`src/rtl/serial_adder_ctrl_pkg.sv`:
```
// Shared constants for the bit-serial adder sequencer.
package serial_adder_pkg;

  // Default operand/result width in bits (legal range 2..32)
  localparam int DEFAULT_WIDTH = 8;

  // Controller state encoding; code 2'd3 is unused and recovers to IDLE
  localparam logic [1:0] S_IDLE = 2'd0;
  localparam logic [1:0] S_RUN  = 2'd1;
  localparam logic [1:0] S_DONE = 2'd2;

endpackage

```
`src/rtl/serial_adder_ctrl_if.sv`:
```
// Request/result bundle between a requester and the serial adder.
interface serial_adder_ctrl_if
  import serial_adder_pkg::*;
#(
  parameter int WIDTH = DEFAULT_WIDTH
);

  logic             start;
  logic [WIDTH-1:0] a;
  logic [WIDTH-1:0] b;
  logic             cin;
  logic             busy;
  logic             done;
  logic [WIDTH-1:0] sum;
  logic             cout;

  // Requester side: issues operands and start, observes status and result
  modport master (
    output start, a, b, cin,
    input  busy, done, sum, cout
  );

  // Adder side: accepts operands, produces status and result
  modport slave (
    input  start, a, b, cin,
    output busy, done, sum, cout
  );

endinterface

```
`src/rtl/serial_adder_ctrl_fa_cell.sv`:
```
// One-bit full adder built from two NAND half adders and a carry merge.

// Half adder made only of NAND gates
module nand_ha (
  input  logic a,
  input  logic b,
  output logic s,
  output logic c
);

  logic n_ab;
  logic n_a;
  logic n_b;

  // NAND-only XOR for the sum and inverted NAND for the carry
  always_comb begin
    n_ab = ~(a & b);
    n_a  = ~(a & n_ab);
    n_b  = ~(b & n_ab);
    s    = ~(n_a & n_b);
    c    = ~n_ab;
  end

endmodule

module fa_cell (
  input  logic a,
  input  logic b,
  input  logic ci,
  output logic s,
  output logic co
);

  logic s1;
  logic c1;
  logic c2;

  nand_ha u_ha0 (.a(a),  .b(b),  .s(s1), .c(c1));
  nand_ha u_ha1 (.a(s1), .b(ci), .s(s),  .c(c2));

  // The two half-adder carries can never both be set, so OR merges them
  always_comb begin
    co = c1 | c2;
  end

endmodule

```
`src/rtl/serial_adder_ctrl.sv`:
```
// Bit-serial adder sequencer: one shared full-adder cell, LSB first,
// with a registered carry chaining the bit positions.
module serial_adder_ctrl
  import serial_adder_pkg::*;
#(
  parameter int WIDTH = DEFAULT_WIDTH
) (
  input  logic          clk,
  input  logic          rst_n,
  serial_adder_ctrl_if.slave bus
);

  localparam int                CNT_W    = $clog2(WIDTH);
  localparam logic [CNT_W-1:0]  LAST_CNT = CNT_W'(WIDTH - 1);

  logic [1:0]       state;
  logic [WIDTH-1:0] sa;
  logic [WIDTH-1:0] sb;
  logic [WIDTH-1:0] sr;
  logic [WIDTH-1:0] sr_next;
  logic             carry;
  logic [CNT_W-1:0] cnt;
  logic             cell_s;
  logic             cell_co;

  fa_cell u_cell (
    .a  (sa[0]),
    .b  (sb[0]),
    .ci (carry),
    .s  (cell_s),
    .co (cell_co)
  );

  // New sum bit enters at the MSB so after WIDTH shifts sr holds the result
  always_comb begin
    sr_next = {cell_s, sr[WIDTH-1:1]};
  end

  // Status flags decode directly from the state register
  always_comb begin
    bus.busy = (state == S_RUN);
    bus.done = (state == S_DONE);
  end

  // Controller, counter, shift registers and result registers
  always_ff @(posedge clk or negedge rst_n) begin
    if (!rst_n) begin
      state    <= S_IDLE;
      sa       <= '0;
      sb       <= '0;
      sr       <= '0;
      carry    <= 1'b0;
      cnt      <= '0;
      bus.sum  <= '0;
      bus.cout <= 1'b0;
    end else begin
      case (state)
        S_IDLE: begin
          if (bus.start) begin
            sa    <= bus.a;
            sb    <= bus.b;
            carry <= bus.cin;
            cnt   <= '0;
            state <= S_RUN;
          end
        end
        S_RUN: begin
          sa    <= sa >> 1;
          sb    <= sb >> 1;
          sr    <= sr_next;
          carry <= cell_co;
          cnt   <= cnt + CNT_W'(1);
          if (cnt == LAST_CNT) begin
            bus.sum  <= sr_next;
            bus.cout <= cell_co;
            state    <= S_DONE;
          end
        end
        S_DONE: begin
          state <= S_IDLE;
        end
        default: begin
          state <= S_IDLE;
        end
      endcase
    end
  end

endmodule

```
`src/flat_wrapper.sv`:
```
// flat-port wrapper written by rule: the top's interface ports become plain ports
module serial_adder_ctrl_flat import serial_adder_pkg::*;
#(
  parameter int WIDTH = DEFAULT_WIDTH
)
  (clk, rst_n, bus_start, bus_a, bus_b, bus_cin, bus_busy, bus_done, bus_sum, bus_cout);
  serial_adder_ctrl_if #(.WIDTH(WIDTH)) bus_i ();
  input  logic clk;
  input  logic rst_n;
  input wire logic [$bits(bus_i.start)-1:0] bus_start;
  input wire logic [$bits(bus_i.a)-1:0] bus_a;
  input wire logic [$bits(bus_i.b)-1:0] bus_b;
  input wire logic [$bits(bus_i.cin)-1:0] bus_cin;
  output wire logic [$bits(bus_i.busy)-1:0] bus_busy;
  output wire logic [$bits(bus_i.done)-1:0] bus_done;
  output wire logic [$bits(bus_i.sum)-1:0] bus_sum;
  output wire logic [$bits(bus_i.cout)-1:0] bus_cout;
  assign bus_i.start = bus_start;
  assign bus_i.a = bus_a;
  assign bus_i.b = bus_b;
  assign bus_i.cin = bus_cin;
  assign bus_busy = bus_i.busy;
  assign bus_done = bus_i.done;
  assign bus_sum = bus_i.sum;
  assign bus_cout = bus_i.cout;
  serial_adder_ctrl #(.WIDTH(WIDTH)) u_core (.clk(clk), .rst_n(rst_n), .bus(bus_i));
endmodule
```
`config.mk`:
```
export PLATFORM = ihp-sg13g2
export DESIGN_NAME = serial_adder_ctrl_flat
export DESIGN_NICKNAME = d
export VERILOG_FILES = /design/src/rtl/serial_adder_ctrl_pkg.sv /design/src/rtl/serial_adder_ctrl_if.sv /design/src/rtl/serial_adder_ctrl_fa_cell.sv /design/src/rtl/serial_adder_ctrl.sv /design/src/flat_wrapper.sv
export SDC_FILE = /design/constraint.sdc
export NUM_CORES = 1
export LEC_CHECK = 0
export BUFFER_PORTS_ARGS = -buffer_cell sg13g2_buf_4
export CELL_PAD_IN_SITES_DETAIL_PLACEMENT = 0
export CELL_PAD_IN_SITES_GLOBAL_PLACEMENT = 1
export CORE_MARGIN = 25
export CORE_UTILIZATION = 30
export DETAILED_ROUTE_END_ITERATION = 8
export GPL_ROUTABILITY_DRIVEN = 0
export GPL_TIMING_DRIVEN = 0
export PLACE_DENSITY_LB_ADDON = 0.25
export SLEW_MARGIN = 20
export SYNTH_ARGS = -nofsm -noshare
export SYNTH_HDL_FRONTEND = slang
export SYNTH_HIERARCHICAL = 1
export SYNTH_SLANG_ARGS = --single-unit
```
`constraint.sdc`:
```
create_clock -name clk -period 1.5 [get_ports clk]
set_clock_uncertainty 0.15 [all_clocks]
set_input_delay 0.075 -clock clk [delete_from_list [all_inputs] [get_ports clk]]
set_output_delay 0.075 -clock clk [all_outputs]
set_load 0.01 [all_outputs]
```
Word level (Yosys, flattened, before mapping)
Cells that the tools add are included.
W data, S select, Z words.
Word-level totals
  bits in registers: 39
  word-level logic and storage cells: 47
  output and inout port bits: 11
Cells by class
  muxes and demuxes: 11
  eq/ne operators: 5
  bitwise gates (word level): 17
  reduce and logical (&&, ||, !) cells: 5
  add/subtract/negate cells: 1
Operators with widths (count)
  $pmux W8 S2: 2
  $mux W8: 2
  $and A1 B1 Y1: 8
  $not A1 Y1: 8
  $pmux W3 S2: 1
  $reduce_and A2 Y1: 3
  $mux W2: 2
  $pmux W2 S2: 1
  $add A3 B1 Y3 const B: 1
  $eq A3 B3 Y1 const B: 1
  $mux W3: 1
  $eq A2 B1 Y1 const B: 1
  $eq A2 B2 Y1 const B: 1
  $logic_not A2 Y1: 1
  $ne A2 B1 Y1 const B: 1
  $ne A2 B2 Y1 const B: 1
  $pmux W1 S2: 1
  $reduce_bool A2 Y1: 1
  $mux W1: 1
  $or A1 B1 Y1: 1

Longest topological paths before layout
  depth in word-level cells: 12
  depth in mapped cells: 6

Modules after synthesis
The synthesis kept the hierarchy.
By module, submodules not included
  serial_adder_ctrl: sequential area each 1861.6 um^2, area an instance 2991.8 um^2, cells an instance 116, times used 1
  nand_ha: sequential area each 0.0 um^2, area an instance 23.6 um^2, cells an instance 2, times used 2
  fa_cell: sequential area each 0.0 um^2, area an instance 9.1 um^2, cells an instance 1, times used 1

Worst setup path after synthesis
No wires, ideal clock.
  path kind: register -> register
  from: register u_core.state[0]
  to: register u_core.carry
  slack: 435 ps
  library setup time: 122 ps
  period minus slack after synthesis: 1065 ps
  arrival time: 793 ps
  stages on the path, launching flop included: 5
  required time: 1228 ps
  path through: dfrbpq_1 o21ai_1 buf_2 buf_2 mux2_1
Between the ends
  cells in the longest elaborated chain, start to end: 3
  elaborated cells on any way between the ends: 6
  those cells by class: 2 x eq/ne; 1 x mux; 3 x reduce/logical
RTL lines
  from (decl): RTL line serial_adder_ctrl.sv:16  | logic [1:0] state;
  from (signal assigned): RTL line serial_adder_ctrl.sv:48  | state <= S_IDLE;
  from (signal assigned): RTL line serial_adder_ctrl.sv:64  | state <= S_RUN;
  from (signal assigned): RTL line serial_adder_ctrl.sv:76  | state <= S_DONE;
  $eq A2 B1 Y1 or $logic_not A2 Y1 (tied branches): RTL line serial_adder_ctrl.sv:57  | case (state)
  $reduce_bool A2 Y1 (no line) or $ne A2 B2 Y1 (tied branches)
  $reduce_and A2 Y1 (no line)
  to (signal assigned): RTL line serial_adder_ctrl.sv:62  | carry <= bus.cin;
  to (signal assigned): RTL line serial_adder_ctrl.sv:71  | carry <= cell_co;
  to (decl): RTL line serial_adder_ctrl.sv:21  | logic carry;
Parallel ways exist; a longest one is shown, timed or not.
A chain may end at the register's enable or synchronous reset.

Worst setup path in the final report
  from: register u_core.state[0]
  to: register u_core/bus.sum[1] (netlist name)
Between the ends
  cells in the longest elaborated chain, start to end: 2
RTL lines (RTL line)
  $eq A2 B1 Y1: serial_adder_ctrl.sv:57
  $reduce_and A2 Y1 (no line)
Every way passes these cells.

==> flow_summary.json <==
{
  "final_common_cell": "mux2_1",
  "critPathBufInv": 3,
  "setup_viol": 0,
  "clkTransAtPathRegs_ps": 40,
  "cp_slowest_cell": "dfrbpq_1",
  "status": "finished, final reports clean",
  "crit_type": "reg2reg",
  "port_buffers": 30,
  "routed_wl_mm": 5.17,
  "required_ps": 1450,
  "hpwl_mm": 3.94,
  "drv_fanout": 0,
  "antenna_found_initial": 0,
  "setup_slack_ps": 133,
  "cts-root-buf": "buf_4",
  "wl_per_cell_um": 26.9,
  "final_area_mm2": 0.00401,
  "worstPathCellList": "nand2b_2, inv_4, nand4_1, buf_4, buf_1, mux2_1",
  "die_h_um": 151,
  "slowest_delay_ps": 270,
  "cts-htree-levels": 3,
  "grt_max_degree": 9,
  "worstPathArrival_ps": 1320,
  "yosysUniqueCellTypes": 18,
  "yosysWarnings": 7,
  "ant_nets": 0,
  "drv_cap": 0,
  "insertedDiodeCount": 0,
  "cp_top_family": "buffers and inverters",
  "die_area_mm2": 0.0227,
  "drt_iter0_markers": 26,
  "hold_path_class": "in2reg",
  "synth_compound_area_share_pct": 3.15,
  "avgSynthCellArea_um2": 25.2,
  "syn-num-nets": 141,
  "drive_above_1_share_pct": 25.0,
  "final_util_pct": 40.7,
  "crit_fanout": 8,
  "slew_headroom_pct": 89.8,
  "synth_comb_area_leader": "multiplexers",
  "insertion_delay_ps": 220,
  "drv_slew": 0,
  "synth_mux_area_share_pct": 28.0,
  "period_share_pct": 91.1,
  "avgViaCountPerCell": 5.81,
  "track_usage_pct": 3.43,
  "fmax_ghz": 0.732,
  "placed_area_mm2": 0.00357,
  "area_growth_pct": 31.5,
  "clock-sinks": 38,
  "clock_path_buffers": 2,
  "dr.pass1.iters": 4,
  "synthSimpleGateAreaFrac_pct": 4.11,
  "synth-xor-area-share_pct": 0.952,
  "final_cell_mix": "mux2_1, buf_4, dfrbpq_1",
  "vias": 1115,
  "synth-seq-cells": 38,
  "syn_inst": 121,
  "seq_area_frac_synth_pct": 61.1,
  "final_cells": 192,
  "ir_worst_vdd_uv": 9190,
  "cts_tree": "done",
  "drc": 0,
  "power_density_mw_per_mm2": 945,
  "nets": 212,
  "grt_overflow": 0,
  "critPathLaunchType": "flip-flop",
  "grt_pass1_wl_mm": 8.27,
  "preCtsSetupSlack_ps": -48.5,
  "fin_crit_ps": 1370,
  "finalHoldViolCount": 0,
  "ioPinCount": 31,
  "numCtsBuffers": 9,
  "p_leak_nw": 393,
  "grt_pass1_vias": 1309,
  "rsz0062_at_grt": "false",
  "taps": 0,
  "setup_tns_ps": 0,
  "initial_core_util_pct": 30.9,
  "dieWidth_um": 151,
  "row_count": 26,
  "coreArea_mm2": 0.00986,
  "worst_pin_slew_ps": 256,
  "dpl.cell_count": 163,
  "end_kind": "flip-flop",
  "synth_area_mm2": 0.00305
}
-- where the power goes --
group | internal, mW | switching, mW
clock network | 0.224 | 0.224
registers | 2.00 | 0.195
logic | 0.766 | 0.379
-- tightest hold or removal path, cell delays in order --
cell	delay [ps]
buf_4	70
inv_1	50
a22oi_1	90
o21ai_1	70
-- worst paths after layout --
kind | from | endpoint | slack [ps] | depth (start not counted)
min | bus_start | u_core/sa[7]$_DFFE_PN0P_ | 10 | 4
max in group asynchronous | rst_n | u_core/sa[7]$_DFFE_PN0P_ | 610 | 4
min in group asynchronous | rst_n | u_core/sb[4]$_DFFE_PN0P_ | 40 | 2
max | u_core/state[0]$_DFFE_PN0P_ | u_core/bus.sum[1]$_DFFE_PN0P_ | 130 | 6
min reg2reg | u_core/sb[7]$_DFFE_PN0P_ | u_core/sb[7]$_DFFE_PN0P_ | 160 | 2
max reg2reg | u_core/state[0]$_DFFE_PN0P_ | u_core/bus.sum[1]$_DFFE_PN0P_ | 130 | 6
-- cell families (layout without fill, tap and decap cells) --
| logic type | Yosys count | count (layout) |
|---|---|---|
| AND/OR/NAND/NOR | 14 | 14 |
| multiplexers | 47 | 47 |
| flip-flops | 38 | 38 |
| AO/OA/AOI/OAI | 10 | 10 |
| XOR/XNOR | 2 | 2 |
| buffers and inverters | 10 | 81 |
-- cell usage after synthesis (all sizes together) --
cell type	number	area [um2]
a21oi	1	9.07
nand4	2	21.8
and2	2	18.1
dfrbpq	38	1860
xor2	2	29.0
buf	5	50.8
nand2	3	21.8
nor2	3	21.8
nor2b	1	9.07
nand3	1	9.07
inv	5	32.7
or2	1	9.07
mux2	47	853
a22oi	3	32.5
o21ai	6	54.4
nand2b	1	14.5
-- metrics by stage --
step	hold slack [ps]	total power [mW]
finish	13.1	3.79
global route	7.78	4.02
CTS	0.212	3.84
detailed placement	145	3.35
global placement	139	3.30
floorplan	22.0	2.96
-- registers in the layout, summed over array words and instances, names as in the netlist --
register / flops
u_core/bus.sum: 8
u_core/carry: 1
u_core/sr: 7
u_core/sa: 8
u_core/bus.cout: 1
u_core/sb: 8
u_core/state: 2
u_core/cnt: 3
-- per-layer routing --
metal   GRT usage, %  part of all wire [%]  vias up  wire, um
Metal1             -                     -      606         -
Metal2          8.67                    55      500      2840
Metal3          5.41                    44        9      2290
Metal4             0                  0.76        0        39
Metal5             0                     0        -         0
-- repair_timing --
| action | 4_1_cts | 5_1_grt |
|---|---|---|
| setup buffers | 0 | 0 |
| endpoints found under the hold margin | 16 | 1 |
| gates resized for setup | 1 | 1 |
| hold buffers | 17 | 1 |
| endpoints found under the setup margin | 8 | 7 |
-- layout make-up --
| class | instances | area (um2) |
|---|---|---|
| Sequential cell | 38 | 1860 |
| Clock inverter | 2 | 10.9 |
| Multi-Input combinational cell | 73 | 1100 |
| Buffer | 5 | 50.8 |
| Inverter | 5 | 32.7 |
| Timing Repair Buffer | 60 | 820 |
| Clock buffer | 9 | 131 |
| Fill cell | 604 | 5850 |
(Power assumes the default switching activity.)
